### src/rtl/tilelink_initiator_if.sv
// TL-UL channel types and the command/response/bus bundle of the initiator.
package TL;
    localparam logic [2:0] PutFullData    = 3'd0;
    localparam logic [2:0] PutPartialData = 3'd1;
    localparam logic [2:0] Get            = 3'd4;
    localparam logic [2:0] AccessAck      = 3'd0;
    localparam logic [2:0] AccessAckData  = 3'd1;

    // a_ready travels with the A struct: the host's readiness for D beats.
    typedef struct packed {
        logic        a_valid;
        logic [2:0]  a_opcode;
        logic [2:0]  a_param;
        logic [2:0]  a_size;
        logic        a_source;
        logic [31:0] a_address;
        logic [3:0]  a_mask;
        logic [31:0] a_data;
        logic        a_ready;
    } tilelink_a;

    // d_ready travels with the D struct: the device's acceptance of A requests.
    typedef struct packed {
        logic        d_valid;
        logic [2:0]  d_opcode;
        logic [2:0]  d_param;
        logic [2:0]  d_size;
        logic        d_source;
        logic [31:0] d_data;
        logic        d_error;
        logic        d_ready;
    } tilelink_d;
endpackage

interface tilelink_initiator_if;
    import TL::*;

    logic        cmd_valid;
    logic        cmd_ready;
    logic        cmd_write;
    logic [2:0]  cmd_size;
    logic [31:0] cmd_addr;
    logic [3:0]  cmd_mask;
    logic [31:0] cmd_wdata;
    logic        rsp_valid;
    logic        rsp_ready;
    logic [31:0] rsp_rdata;
    logic        rsp_error;
    tilelink_a   tla;
    tilelink_d   tld;

    modport master (
        input  cmd_valid, cmd_write, cmd_size, cmd_addr, cmd_mask, cmd_wdata,
        output cmd_ready,
        output rsp_valid, rsp_rdata, rsp_error,
        input  rsp_ready,
        output tla,
        input  tld
    );

    modport slave (
        output cmd_valid, cmd_write, cmd_size, cmd_addr, cmd_mask, cmd_wdata,
        input  cmd_ready,
        input  rsp_valid, rsp_rdata, rsp_error,
        output rsp_ready,
        input  tla,
        output tld
    );
endinterface

### src/rtl/tilelink_initiator.sv
// TL-UL host initiator: one outstanding command, alignment check, source
// tagging and a response timeout.
//
// state  | meaning
// IDLE   | waiting for a command, cmd_ready high
// SEND_A | A request on the bus until the device accepts it
// WAIT_D | waiting for the D response, timeout counting
// RESP   | response presented until the requester takes it
module tilelink_initiator
    import TL::*;
#(
    parameter int TIMEOUT = 64,
    parameter int TW      = 8
) (
    input logic                  clock,
    input logic                  rst_n,
    tilelink_initiator_if.master bus
);

    localparam logic [TW-1:0] CNT_LAST = TW'(TIMEOUT - 1);
    localparam logic [TW-1:0] CNT_MAX  = '1;

    typedef enum logic [1:0] {IDLE, SEND_A, WAIT_D, RESP} state_e;

    state_e      state_q, state_d;
    logic [2:0]  opcode_q, opcode_d;
    logic [2:0]  size_q, size_d;
    logic [31:0] addr_q, addr_d;
    logic [3:0]  mask_q, mask_d;
    logic [31:0] data_q, data_d;
    logic        tag_q, tag_d;
    logic        bus_txn_q, bus_txn_d;
    logic [TW-1:0] cnt_q, cnt_d;
    logic [31:0] rsp_rdata_q, rsp_rdata_d;
    logic        rsp_error_q, rsp_error_d;
    logic        a_ready_q;

    logic [3:0]  nat_mask;
    logic        cmd_legal;
    logic [2:0]  cmd_opcode;
    logic        is_get;
    logic        d_done;
    logic        d_err;
    logic [TW-1:0] cnt_inc;
    tilelink_a   tla_o;
    logic        unused_tld;

    assign unused_tld = ^{bus.tld.d_param, bus.tld.d_size};

    // Natural byte lanes and alignment of the incoming command.
    always_comb begin
        nat_mask  = 4'b1111;
        cmd_legal = 1'b0;
        case (bus.cmd_size)
            3'd0: begin
                nat_mask  = 4'b0001 << bus.cmd_addr[1:0];
                cmd_legal = 1'b1;
            end
            3'd1: begin
                nat_mask  = 4'b0011 << bus.cmd_addr[1:0];
                cmd_legal = ~bus.cmd_addr[0];
            end
            3'd2: begin
                nat_mask  = 4'b1111;
                cmd_legal = (bus.cmd_addr[1:0] == 2'b00);
            end
            default: begin
                nat_mask  = 4'b1111;
                cmd_legal = 1'b0;
            end
        endcase

        if (!bus.cmd_write)
            cmd_opcode = Get;
        else if (bus.cmd_mask == nat_mask)
            cmd_opcode = PutFullData;
        else
            cmd_opcode = PutPartialData;
    end

    // Completion and error classification of the D channel while waiting.
    // A put may complete on a matching AccessAck even without d_valid.
    always_comb begin
        is_get  = (opcode_q == Get);
        d_done  = bus.tld.d_valid ||
                  (!is_get && (bus.tld.d_opcode == AccessAck) && (bus.tld.d_source == tag_q));
        d_err   = bus.tld.d_error ||
                  (bus.tld.d_opcode != (is_get ? AccessAckData : AccessAck)) ||
                  (bus.tld.d_source != tag_q);
        cnt_inc = (cnt_q == CNT_MAX) ? cnt_q : cnt_q + 1'b1;
    end

    // Next-state, handshake outputs and response/command capture.
    always_comb begin
        state_d       = state_q;
        opcode_d      = opcode_q;
        size_d        = size_q;
        addr_d        = addr_q;
        mask_d        = mask_q;
        data_d        = data_q;
        tag_d         = tag_q;
        bus_txn_d     = bus_txn_q;
        cnt_d         = cnt_q;
        rsp_rdata_d   = rsp_rdata_q;
        rsp_error_d   = rsp_error_q;
        bus.cmd_ready = 1'b0;
        bus.rsp_valid = 1'b0;

        case (state_q)
            IDLE: begin
                bus.cmd_ready = 1'b1;
                if (bus.cmd_valid) begin
                    opcode_d    = cmd_opcode;
                    size_d      = bus.cmd_size;
                    addr_d      = bus.cmd_addr;
                    mask_d      = bus.cmd_write ? (bus.cmd_mask & nat_mask) : nat_mask;
                    data_d      = bus.cmd_write ? bus.cmd_wdata : 32'h0;
                    rsp_rdata_d = 32'h0;
                    cnt_d       = '0;
                    if (cmd_legal) begin
                        bus_txn_d   = 1'b1;
                        rsp_error_d = 1'b0;
                        state_d     = SEND_A;
                    end else begin
                        bus_txn_d   = 1'b0;
                        rsp_error_d = 1'b1;
                        state_d     = RESP;
                    end
                end
            end
            SEND_A: begin
                if (bus.tld.d_ready) begin
                    cnt_d   = '0;
                    state_d = WAIT_D;
                end else if (cnt_q == CNT_LAST) begin
                    rsp_error_d = 1'b1;
                    state_d     = RESP;
                end else begin
                    cnt_d = cnt_inc;
                end
            end
            WAIT_D: begin
                cnt_d = cnt_inc;
                if (d_done) begin
                    rsp_error_d = d_err;
                    rsp_rdata_d = (is_get && !d_err) ? bus.tld.d_data : 32'h0;
                    state_d     = RESP;
                end else if (cnt_q == CNT_LAST) begin
                    rsp_error_d = 1'b1;
                    rsp_rdata_d = 32'h0;
                    state_d     = RESP;
                end
            end
            RESP: begin
                bus.rsp_valid = 1'b1;
                if (bus.rsp_ready) begin
                    if (bus_txn_q)
                        tag_d = ~tag_q;
                    state_d = IDLE;
                end
            end
            default: state_d = IDLE;
        endcase
    end

    // A-channel drive: fields come from the latched command.
    always_comb begin
        tla_o           = '0;
        tla_o.a_valid   = (state_q == SEND_A);
        tla_o.a_opcode  = opcode_q;
        tla_o.a_param   = 3'd0;
        tla_o.a_size    = size_q;
        tla_o.a_source  = tag_q;
        tla_o.a_address = addr_q;
        tla_o.a_mask    = mask_q;
        tla_o.a_data    = data_q;
        tla_o.a_ready   = a_ready_q;
    end

    assign bus.tla       = tla_o;
    assign bus.rsp_rdata = rsp_rdata_q;
    assign bus.rsp_error = rsp_error_q;

    // State register.
    always_ff @(posedge clock or negedge rst_n) begin
        if (!rst_n)
            state_q <= IDLE;
        else
            state_q <= state_d;
    end

    // Command, tag, timeout and response registers.
    always_ff @(posedge clock or negedge rst_n) begin
        if (!rst_n) begin
            opcode_q    <= 3'd0;
            size_q      <= 3'd0;
            addr_q      <= 32'h0;
            mask_q      <= 4'h0;
            data_q      <= 32'h0;
            tag_q       <= 1'b0;
            bus_txn_q   <= 1'b0;
            cnt_q       <= '0;
            rsp_rdata_q <= 32'h0;
            rsp_error_q <= 1'b0;
            a_ready_q   <= 1'b0;
        end else begin
            opcode_q    <= opcode_d;
            size_q      <= size_d;
            addr_q      <= addr_d;
            mask_q      <= mask_d;
            data_q      <= data_d;
            tag_q       <= tag_d;
            bus_txn_q   <= bus_txn_d;
            cnt_q       <= cnt_d;
            rsp_rdata_q <= rsp_rdata_d;
            rsp_error_q <= rsp_error_d;
            a_ready_q   <= 1'b1;
        end
    end

endmodule
### src/flat_wrapper.sv
// flat-port wrapper written by rule: the top's interface ports become plain ports
module tilelink_initiator_flat import TL::*;
#(
    parameter int TIMEOUT = 64,
    parameter int TW      = 8
)
  (clock, rst_n, bus_cmd_valid, bus_cmd_write, bus_cmd_size, bus_cmd_addr, bus_cmd_mask, bus_cmd_wdata, bus_cmd_ready, bus_rsp_valid, bus_rsp_rdata, bus_rsp_error, bus_rsp_ready, bus_tla, bus_tld);
  tilelink_initiator_if bus_i ();
  input logic clock;
  input logic rst_n;
  input wire logic [$bits(bus_i.cmd_valid)-1:0] bus_cmd_valid;
  input wire logic [$bits(bus_i.cmd_write)-1:0] bus_cmd_write;
  input wire logic [$bits(bus_i.cmd_size)-1:0] bus_cmd_size;
  input wire logic [$bits(bus_i.cmd_addr)-1:0] bus_cmd_addr;
  input wire logic [$bits(bus_i.cmd_mask)-1:0] bus_cmd_mask;
  input wire logic [$bits(bus_i.cmd_wdata)-1:0] bus_cmd_wdata;
  output wire logic [$bits(bus_i.cmd_ready)-1:0] bus_cmd_ready;
  output wire logic [$bits(bus_i.rsp_valid)-1:0] bus_rsp_valid;
  output wire logic [$bits(bus_i.rsp_rdata)-1:0] bus_rsp_rdata;
  output wire logic [$bits(bus_i.rsp_error)-1:0] bus_rsp_error;
  input wire logic [$bits(bus_i.rsp_ready)-1:0] bus_rsp_ready;
  output wire logic [$bits(bus_i.tla)-1:0] bus_tla;
  input wire logic [$bits(bus_i.tld)-1:0] bus_tld;
  assign bus_i.cmd_valid = bus_cmd_valid;
  assign bus_i.cmd_write = bus_cmd_write;
  assign bus_i.cmd_size = bus_cmd_size;
  assign bus_i.cmd_addr = bus_cmd_addr;
  assign bus_i.cmd_mask = bus_cmd_mask;
  assign bus_i.cmd_wdata = bus_cmd_wdata;
  assign bus_cmd_ready = bus_i.cmd_ready;
  assign bus_rsp_valid = bus_i.rsp_valid;
  assign bus_rsp_rdata = bus_i.rsp_rdata;
  assign bus_rsp_error = bus_i.rsp_error;
  assign bus_i.rsp_ready = bus_rsp_ready;
  assign bus_tla = bus_i.tla;
  assign bus_i.tld = bus_tld;
  tilelink_initiator #(.TIMEOUT(TIMEOUT), .TW(TW)) u_core (.clock(clock), .rst_n(rst_n), .bus(bus_i));
endmodule
### config.mk
export PLATFORM = ihp-sg13g2
export DESIGN_NAME = tilelink_initiator_flat
export DESIGN_NICKNAME = d
export VERILOG_FILES = /design/src/rtl/tilelink_initiator_if.sv /design/src/rtl/tilelink_initiator.sv /design/src/flat_wrapper.sv
export SDC_FILE = /design/constraint.sdc
export NUM_CORES = 1
export LEC_CHECK = 0
export BUFFER_PORTS_ARGS = -buffer_cell sg13g2_buf_2
export CORE_ASPECT_RATIO = 1.4
export CORE_MARGIN = 30
export CORE_UTILIZATION = 35
export DETAILED_ROUTE_END_ITERATION = 10
export SKIP_CTS_REPAIR_TIMING = 1
export SLEW_MARGIN = 20
export SYNTH_ARGS = -nofsm -noshare
export SYNTH_HDL_FRONTEND = slang
export SYNTH_SLANG_ARGS = --single-unit
export TNS_END_PERCENT = 30
### constraint.sdc
create_clock -name clock -period 2.3 [get_ports clock]
set_input_delay 0.23 -clock clock [delete_from_list [all_inputs] [get_ports clock]]
set_output_delay 0.23 -clock clock [all_outputs]
set_load 0.1 [all_outputs]
# ---- After elaboration in Yosys (flattened, before gate mapping)
# Cells that the tools add are included.
dict set report totals {
  elab_cells 88
  reg_bits 120
}
dict set report classes {
  shifts 2
  eq_ne 17
  reduce_logical 20
  muxes 33
  n_addsub 1
  bitwise_logic 3
}
# op n
set op_table {}
lappend op_table {{$mux W32} 5}
lappend op_table {{$pmux W32 S2} 1}
lappend op_table {{$mux W8} 4}
lappend op_table {{$pmux W8 S3} 1}
lappend op_table {{$mux W2} 6}
lappend op_table {{$reduce_and A3 Y1} 4}
lappend op_table {{$mux W1} 10}
lappend op_table {{$add A8 B1 Y8 const B} 1}
lappend op_table {{$eq A8 B6 Y1 const B} 1}
lappend op_table {{$eq A8 B8 Y1 const B} 1}
lappend op_table {{$pmux W2 S4} 1}
lappend op_table {{$pmux W4 S2} 1}
lappend op_table {{$logic_not A3 Y1} 2}
lappend op_table {{$ne A2 B2 Y1 const B} 3}
lappend op_table {{$pmux W1 S3} 2}
lappend op_table {{$and A4 B4 Y4} 1}
lappend op_table {{$eq A2 B2 Y1 const B} 2}
lappend op_table {{$eq A4 B4 Y1} 1}
lappend op_table {{$logic_not A2 Y1} 2}
lappend op_table {{$mux W4} 1}
lappend op_table {{$reduce_and A2 Y1} 2}
lappend op_table {{$shl A1 B2 Y4 const A} 1}
lappend op_table {{$shl A2 B2 Y4 const A} 1}
lappend op_table {{$eq A3 B1 Y1 const B} 1}
lappend op_table {{other kinds (15)} 21}

# ---- Depth between registers and ports, before layout
# Gate-level depths: netlist of run 1.
dict set report depth {
  ltp_word 10
  mapped_depth 8
}

# ---- Worst setup path before layout of run 1
# Ideal clock, no wire load.
dict set report synth_timing {
  path_kind {register to register}
  startpoint {register u_core.state_q[1]}
  endpoint {register u_core.addr_q[10]}
  required_time_ps 2174
  setup_slack_ps 626
  path_stages_with_launch 7
  arrival_time_ps 1548
  synth_period_minus_slack_ps 1674
  n_path_buf 3
  cell_sequence {dfrbpq_1 > buf_4 > nor2_1 > and2_1 > buf_2 > buf_2 > mux2_1}
}
dict set report synth_between {
  elab_chain_cells 2
}
# element line_no
set synth_rtl {}
lappend synth_rtl {{start: declaration} tilelink_initiator.sv:25} ;# state_e state_q, state_d;
lappend synth_rtl {{start signal: assignment} tilelink_initiator.sv:189} ;# state_q <= state_d;
lappend synth_rtl {{$logic_not A2 Y1} tilelink_initiator.sv:109} ;# case (state_q)
lappend synth_rtl {{$reduce_and A2 Y1 (no source line)} n/a}
lappend synth_rtl {{end signal: assignment} tilelink_initiator.sv:209} ;# addr_q <= addr_d;
lappend synth_rtl {{end: declaration} tilelink_initiator.sv:28} ;# logic [31:0] addr_q, addr_d;
# No other way between the ends.
# A chain may end at the register's enable or synchronous reset.

# ---- Final worst setup path of run 1
dict set report layout_timing {
  startpoint {register u_core.state_q[1]}
  endpoint {register u_core.rsp_rdata_q[23], in the netlist u_core.bus.rsp_rdata[23]}
}
dict set report layout_between {
  elab_chain_cells 3
  word_cells_on_any_way 7
  classes_between {eq/ne: 3; mux: 1; reduce/logical: 3}
}
# element line_no
set layout_rtl {}
lappend layout_rtl {{$eq A2 B2 Y1 / $logic_not A2 Y1 (equally long branches)} tilelink_initiator.sv:109}
lappend layout_rtl {{$ne A3 B1 Y1 (no source line) (tied with other cells)} n/a}
lappend layout_rtl {{$reduce_and A3 Y1 (no source line)} n/a}
lappend layout_rtl {{end signal: assignment} tilelink_initiator.sv:215} ;# rsp_rdata_q <= rsp_rdata_d;
lappend layout_rtl {{end: declaration} tilelink_initiator.sv:34} ;# logic [31:0] rsp_rdata_q, rsp_rdata_d;
# Parallel ways exist; a longest one is shown, timed or not.

==> results of run 1 <==
==> cell type report <==
class,count,area (sq um),share of cell area [%]
inverter,49,269,1.91
multi-input combinational,332,3360,24.0
timing repair buffer,315,2990,21.3
clock buffer,49,1500,10.7
sequential,119,5830,41.5
tie,5,36.3,0.258
clock inverter,9,49.0,0.349
==> report_power, final <==
group	switching [mW]	internal, mW
clock	0.820	2.07
sequential	0.259	3.78
combinational	3.08	0.829
total	4.16	6.68
==> registers in the layout (all words and copies together) (netlist names) <==
| signal | flops |
|---|---|
| u_core.a_ready_q | 1 |
| u_core.addr_q | 32 |
| u_core.bus.rsp_error | 1 |
| u_core.bus.rsp_rdata | 32 |
| u_core.bus_txn_q | 1 |
| u_core.cnt_q | 8 |
| u_core.data_q | 32 |
| u_core.mask_q | 4 |
| u_core.opcode_q | 2 |
| u_core.size_q | 3 |
| u_core.state_q | 2 |
| u_core.tag_q | 1 |
==> worst min path at each step <==
stage,startpoint,endpoint
after global routing,bus_cmd_wdata[22],u_core.data_q[22]
after floorplan,u_core.tag_q,u_core.tag_q
final,bus_tld[7],u_core.bus.rsp_rdata[5]
after detailed placement,u_core.data_q[27],u_core.data_q[27]
after global placement,u_core.data_q[29],u_core.data_q[29]
after CTS,bus_tld[14],u_core.bus.rsp_rdata[12]
==> logic make-up (layout without fill, tap and decap cells) <==
| family | Yosys count | after routing | synth area share, % |
|---|---|---|---|
| simple gates | 168 | 168 | 15.0 |
| compound gates | 124 | 124 | 11.8 |
| flops | 119 | 119 | 58.8 |
| buf+inv | 88 | 422 | 7.12 |
| mux | 35 | 35 | 6.41 |
| xor+xnor | 5 | 5 | 0.732 |
| other cells | 2 | 5 | 0.146 |
==> placed cells by master, fill, tap and decap left out, types with 2 or more instances in the layout <==
cell type / n
nand2b_1: 2
a221oi_1: 5
o21ai_1: 96
and2_1: 2
a22oi_1: 4
xnor2_1: 2
or2_1: 4
nor2_1: 14
or4_1: 2
buf_1: 57
nor4_1: 4
buf_16: 16
buf_2: 226
nor4_2: 2
inv_1: 57
nor3_1: 8
a21o_1: 4
a21oi_1: 15
dlygate4sd3_1: 32
buf_8: 33
nand2_2: 30
nand3_1: 7
and3_1: 3
nand2_1: 83
xor2_1: 3
tielo: 4
nand4_1: 2
mux2_1: 35
dfrbpq_1: 119
==> layer usage <==
| layer | routed length, microns | track usage (%) | vias to the layer above |
|---|---|---|---|
| Metal3 | 12300 | 11.0 | 43 |
| Metal5 | 0 | 0 | - |
| Metal1 | - | - | 2553 |
| Metal4 | 233 | 0 | 0 |
| Metal2 | 14400 | 16.3 | 2192 |
==> per-stage QoR <==
| stage | util, % | total power, mW | instances |
|---|---|---|---|
| 2_1_floorplan | - | 7.11 | 544 |
| 3_3_place_gp | 43.0 | 7.94 | 788 |
| 3_5_place_dp | 43.0 | 7.96 | 788 |
| 4_1_cts | 48.6 | 10.9 | 846 |
| 5_1_grt | 50.4 | 11.2 | 878 |
| 6_report | 50.4 | 10.8 | 878 |
==> worst min-delay path, cell delays in order <==
cell     delay [ns]
buf_2          0.06
nand2_2        0.03
o21ai_1        0.04
==> impl_metrics.toml, run 1 <==
[setup_path]
start_kind = "register"
cp_common_cell = "buf_1"
required_ns = 2.53
r2r_start = "u_core.state_q[1]"
critPathMaxStageDelay_ns = 0.39
r2r_setup_slack_ns = 0.76
cp_cell_sequence = "buf_1 -> nand2b_1 -> nor4_2 -> buf_1 -> nand2_2 -> o21ai_1"
crit_start = "u_core.state_q[1]"
crit_arrival_ns = 1.77
worstPathMaxFanout = 8
crit_family = "simple AND/OR/NAND/NOR gates"
timing.rr.end = "u_core.bus.rsp_rdata[23]"
critPathBufInv = 2
cp-endpoint = "u_core.bus.rsp_rdata[23]"
worstSetupPathType = "register to register"
slowest_stage = "nor4_2"
rr_worst_depth = 6
path_depth = 6
endpoint_kind = "register"

[run_status]
violations = "fanout limit"
status = "finished with violations"

[cells_and_area]
drive_gt1_share_pct = 35.4
area_delta_synth_final_pct = 41.6
nNetsFinal = 992
n_fill_cell = 1579
final_cell_area_sq_mm = 0.0140
antenna_cells = 0

[die]
well_tap_count = 0
core-area_sq_mm = 0.0278
rows = 52
die_h_microns = 259
initial_utilization_pct = 35.6
dieArea_sq_mm = 0.0524
die-width_microns = 202
pin_count = 236

[timing]
rsz0062_at_grt = "false"
worst_pin_slew_ns = 0.413
setup_viol = 0
drv_fanout = 1
timing.final.ws_setup_ns = 0.760
fin_crit_sh_pct = 67.0
whs_ns = 0.0330
max_slew_margin_pct = 83.5
min_period_ns = 1.54
finalMaxSlewViolations = 0
timing.fmax_mhz = 649
hold_viol = 0
skew_ns = 0.00998
setup_tns_ns = 0

[flow_run]
cap_violations = 0

[drt]
wl_per_cell_microns = 30.8
drt_pre_antenna_iters = 4
drc = 0
ant_nets = 0
drt_iter0_drc = 206
num_vias = 4788
vias_per_cell = 5.45
wl_microns = 27000

[clock_tree]
cts_num_sinks = 119
cts_tree = "built"
cts-root-buf = "buf_8"
cts.clk_slew.worst_paths_ns = 0.02
cts_made_buffers = 49
clockBufferDepth = 3
htree_num_levels = 5
worstSkewPairLatency_ns = 0.36

[grt]
track_usage_pct = 6.67
grt-ovfl-total = 0
grt_pass1_wl_microns = 38100
grt_pass1_vias = 4937
grt_max_degree = 17
grt_antenna_before_repair = 0

[place]
place_ws_ns = 0.679
hpwl_microns = 21200
numPortBuffers = 225
place_congestion = 0.589
place_area_sq_mm = 0.0120

[power]
power_density_mw_per_mm2 = 773
cellLeakagePower_nw = 972
ir_drop_mv = 8.92

[worst_hold_path]
hp-class = "input pin to register"
hold_depth = 3

[logic_synthesis]
synthTopCellsByArea = "dfrbpq_1, o21ai_1, mux2_1, nand2_1, nand2_2"
yosysTopAreaCell = "dfrbpq_1"
netlist.area_leader.share_pct = 58.8
ys_ff_latch = 119
synth.yosys.seq_area_share_pct = 58.8
netlist_area_sq_mm = 0.00991
synth.avg_cell_area_sq_um = 18.3
synth_common_cells = "dfrbpq_1, o21ai_1, nand2_1, inv_1, mux2_1"
syn_inst = 541
synth_ff_type = "dfrbpq_1"
synth_cell_types = 35
post-synth-top-count-cell = "dfrbpq_1"
yosys_warnings = 1
(Power assumes the default switching activity.)
==> run 2: changes to the inputs <==
Clock period 2.3 ns to 1.45 ns, I/O delays scaled along.
==> impl_metrics.toml, run 2 (synthesis gave the netlist of run 1 again) <==
[timing]
drv_fanout = 1
timing.fmax_mhz = 768
finalMaxSlewViolations = 0
skew_ns = 0.0181
min_period_ns = 1.30
timing.final.ws_setup_ns = 0.147
hold_viol = 0
setup_tns_ns = 0
rsz0062_at_grt = "false"
fin_crit_sh_pct = 89.8
max_slew_margin_pct = 86.6
worst_pin_slew_ns = 0.335
setup_viol = 0
whs_ns = 0.00184

[clock_tree]
clockBufferDepth = 3
cts_num_sinks = 119
htree_num_levels = 5
cts_tree = "built"
cts.clk_slew.worst_paths_ns = 0.02
worstSkewPairLatency_ns = 0.37
cts-root-buf = "buf_8"
cts_made_buffers = 49

[grt]
grt_pass1_wl_microns = 37700
grt_max_degree = 17
grt_pass1_vias = 4809
grt_antenna_before_repair = 0
track_usage_pct = 6.68
grt-ovfl-total = 0

[die]
well_tap_count = 0
initial_utilization_pct = 35.6
die_h_microns = 259
die-width_microns = 202
dieArea_sq_mm = 0.0524
pin_count = 236
core-area_sq_mm = 0.0278
rows = 52

[place]
numPortBuffers = 225
place_congestion = 0.596
place_inst = 799
hpwl_microns = 21500
place_area_sq_mm = 0.0122
place_ws_ns = 0.109

[cells_and_area]
final_cell_area_sq_mm = 0.0153
layout.cells.non_filler = 956
finish.utilization_pct = 55.1
n_fill_cell = 1420
antenna_cells = 0
final-seq-area_sq_mm = 0.00583
area_delta_synth_final_pct = 54.8
layout_common_cells = "buf_2, dfrbpq_1, dlygate4sd3_1"
multiInputGateArea_sq_mm = 0.00337
final_common_cell = "buf_2"
drive_gt1_share_pct = 34.4
nNetsFinal = 1070

[setup_path]
worstSetupPathType = "register to register"
start_kind = "register"
crit_arrival_ns = 1.53
required_ns = 1.68
worstPathMaxFanout = 7
endpoint_kind = "register"

[run_status]
status = "finished with violations"
violations = "fanout limit"

[power]
p_total_mw = 17.5
cellLeakagePower_nw = 935
ir_drop_mv = 11.1
power_density_mw_per_mm2 = 1140

[flow_run]
cap_violations = 0

[drt]
ant_nets = 0
wl_per_cell_microns = 30.4
num_vias = 5123
drc = 0
wl_microns = 29100
vias_per_cell = 5.36
drt_iter0_drc = 277
drt_pre_antenna_iters = 4

[worst_hold_path]
hp-class = "input pin to register"
## run 2: cell count changes in the layout (fill, tap and decap cells not counted)
cell / delta
dlygate4sd3_1: +67
buf_2: +9
buf_1: -6
buf_8: +6
buf_4: +2
nor2_1: -1
nor2_2: +1
## run 2: path summary, 6_finish.rpt
| path | start | to | slack (ns) | cells past startpoint |
|---|---|---|---|---|
| min in group asynchronous | rst_n | u_core.addr_q[3] | 0.09 | 1 |
| setup reg to reg | u_core.tag_q | u_core.bus.rsp_rdata[4] | 0.15 | 6 |
| max in group asynchronous | rst_n | u_core.bus.rsp_rdata[21] | 0.94 | 3 |
| setup / recovery | u_core.tag_q | u_core.bus.rsp_rdata[4] | 0.15 | 6 |
| hold reg to reg | u_core.data_q[29] | u_core.data_q[29] | 0.28 | 2 |
| hold / removal | bus_cmd_size[2] | u_core.size_q[2] | 0.002 | 3 |
## run 2: cell type report
cell class,count,share of cell area (%)
clock inverters,9,0.319
clock buffers,49,9.80
flip-flops and latches,119,38.0
repair buffers,393,28.0
multi-input cells,332,21.9
tie cells,5,0.236
inverters,49,1.75
## run 2: metal layers
layer / wire (microns) / share of wire (%) / GRT usage (%)
Metal3: 13300 / 46 / 11.6
Metal5: 28 / 0.096 / 0
Metal4: 591 / 2.0 / 0
Metal2: 15200 / 52 / 15.6
## run 2: critical path, cell delays in order, from the launching register on
cell and delay [ns]:
dfrbpq_1 0.19, xor2_1 0.13, or3_1 0.19, nor4_2 0.32
buf_2 0.24, nand2_2 0.07, o21ai_1 0.04
## run 2: power by group
part / total (mW) / internal (mW) / switching [mW]
sequential: 6.43 / 6.00 / 0.428
clock: 4.58 / 3.28 / 1.30
combinational: 6.45 / 1.50 / 4.95
total: 17.5 / 10.8 / 6.68
==> run 3: changes to the inputs <==
Settings changed: ABC_AREA set to 1, CTS_CLUSTER_DIAMETER set to 100.
Clock period 1.45 ns to 1.1 ns, I/O delays scaled along.
==> impl_metrics.toml, run 3 <==
[setup_path]
slowest_stage = "dfrbpq_2"
critPathMaxStageDelay_ns = 0.19
cp_cell_sequence = "inv_1 -> nand2_2 -> xor2_1 -> nand3b_1 -> nor2_1 -> nand3_1 -> buf_8 -> buf_1 -> buf_1 -> o21ai_1"
endpoint_kind = "register"
cp_common_cell = "buf_1"
critPathBufInv = 4
worstSetupPathType = "register to register"
start_kind = "register"
required_ns = 1.33
crit_arrival_ns = 1.46
crit_family = "simple AND/OR/NAND/NOR gates"
worstPathMaxFanout = 7

[logic_synthesis]
netlist.area_leader.share_pct = 62.1
yosys.area_share.simple_pct = 12.9
post-synth-top-count-cell = "dfrbpq_1"
synthTopCellsByArea = "dfrbpq_1, o21ai_1, nand2_1, mux2_1, inv_1"
ys_ff_latch = 119
yosysTopAreaCell = "dfrbpq_1"
synth_ff_type = "dfrbpq_1"
synth_compound_area_share_pct = 9.83
syn_inst = 530
synth.avg_cell_area_sq_um = 17.7
yosys_warnings = 1
synth_comb_area_leader = "simple AND/OR/NAND/NOR gates"
synth_common_cells = "dfrbpq_1, inv_1, nand2_1, o21ai_1, mux2_1"
synth_cell_types = 25
netlist_area_sq_mm = 0.00939
yosys.area_share.xor_xnor_pct = 0.618
synthMuxAreaShare_pct = 6.37
synth.yosys.seq_area_share_pct = 62.1

[drt]
dr_wl_metal4_microns = 652
wl_metal2_microns = 14700
wl_per_cell_microns = 28.6
vias_per_cell = 5.11
drc = 0
wl_microns = 27800
drt_iter0_drc = 267
top_layer = "Metal5"
num_vias = 4973
metal3_length_microns = 12400
drt_pre_antenna_iters = 4
ant_nets = 0

[die]
die_h_microns = 254
well_tap_count = 0
core-area_sq_mm = 0.0266
die-width_microns = 198
rows = 51
pin_count = 236
dieArea_sq_mm = 0.0504
initial_utilization_pct = 35.4

[timing]
timing.final.ws_setup_ns = -0.125
setup_viol = 31
finalMaxSlewViolations = 0
worst_pin_slew_ns = 0.240
min_period_ns = 1.23
max_slew_margin_pct = 90.4
fin_crit_sh_pct = 111
rsz0062_at_grt = "true"
timing.fmax_mhz = 816
drv_fanout = 1
hold_viol = 1
whs_ns = -0.0630
skew_ns = 0.00595

[run_status]
violations = "hold timing, fanout limit, setup timing"
status = "finished with violations"

[cells_and_area]
area_delta_synth_final_pct = 63.5
final-seq-area_sq_mm = 0.00584
nNetsFinal = 1086
layout.cells.non_filler = 973
multiInputGateArea_sq_mm = 0.00283
drive_gt1_share_pct = 35.7
final_common_cell = "buf_2"
n_fill_cell = 1344
antenna_cells = 0
layout_common_cells = "buf_2, dfrbpq_1, dlygate4sd3_1"

[power]
cellLeakagePower_nw = 856
p_total_mw = 23.4
power_density_mw_per_mm2 = 1530
ir_drop_mv = 19.0

[clock_tree]
clockBufferDepth = 3
cts_tree = "built"
worstSkewPairLatency_ns = 0.36
htree_num_levels = 5
cts.clk_slew.worst_paths_ns = 0.02
cts_num_sinks = 119
cts-root-buf = "buf_8"
cts_made_buffers = 49

[place]
numPortBuffers = 225
hpwl_microns = 20400
place_inst = 805
place_congestion = 0.596

[grt]
grt_max_degree = 17
grt_pass1_vias = 4711
grt-ovfl-total = 0
grt_pass1_wl_microns = 35700
track_usage_pct = 6.51
grt_antenna_before_repair = 0

[worst_hold_path]
hp-class = "input pin to register"

[flow_run]
cap_violations = 0
==> run 3: path summary, 6_finish.rpt <==
path,start,to,slack (ns),cells past startpoint
hold / removal,bus_tld[3],u_core.bus.rsp_rdata[1],-0.06,3
min in group asynchronous,rst_n,u_core.data_q[13],0.14,2
hold reg to reg,u_core.bus.rsp_rdata[29],u_core.bus.rsp_rdata[29],0.28,2
setup / recovery,u_core.opcode_q[0],u_core.bus.rsp_rdata[1],-0.13,10
max in group asynchronous,rst_n,u_core.bus.rsp_rdata[3],0.64,3
setup reg to reg,u_core.opcode_q[0],u_core.bus.rsp_rdata[1],-0.13,10
==> run 3: per-layer routing <==
layer | vias up | global-route usage (%)
Metal1 | 2639 | -
Metal2 | 2258 | 15.4
Metal3 | 74 | 11.0
Metal4 | 2 | 0
Metal5 | - | 0
==> run 3: kinds of logic after synthesis <==
kind of cell	count (synthesis)
AO/OA/AOI/OAI	100
XOR/XNOR	4
buffers and inverters	120
flip-flops	119
multiplexers	33
other	2
AND/OR/NAND/NOR	152
==> run 3: power breakdown <==
group / internal (mW) / switching (mW)
clock network: 4.33 / 1.68
logic: 2.25 / 6.69
registers: 7.95 / 0.537
==> run 3: worst reg2reg max path, stage delays in order (launching register included) <==
cell,delay [ns]
dfrbpq_2,0.19
inv_1,0.05
nand2_2,0.04
xor2_1,0.10
nand3b_1,0.11
nor2_1,0.08
nand3_1,0.17
buf_8,0.14
buf_1,0.08
buf_1,0.07
o21ai_1,0.08
==> run 3: cell type report <==
cell class	count	area share (%)
multi-input cells	289	18.4
tie cells	5	0.236
clock buffers	50	9.84
repair buffers	406	29.7
clock inverters	9	0.319
inverters	95	3.44
flip-flops and latches	119	38.0
==> run 3: per-stage QoR <==
stage                     TNS (ns)  area [sq um]  hold slack [ns]  setup WS (ns)  utilization, %
after floorplan             -13.51          9510            0.207         -0.145               -
after global placement       -3.80         11900            0.276         -0.137            44.9
after detailed placement     -9.59         11900            0.277         -0.219            45.0
after CTS                    -8.91         13500           -0.100         -0.228            50.9
after global routing         -7.40         15400          -0.0725         -0.245            57.8
final                        -2.16         15400          -0.0630         -0.125            57.8
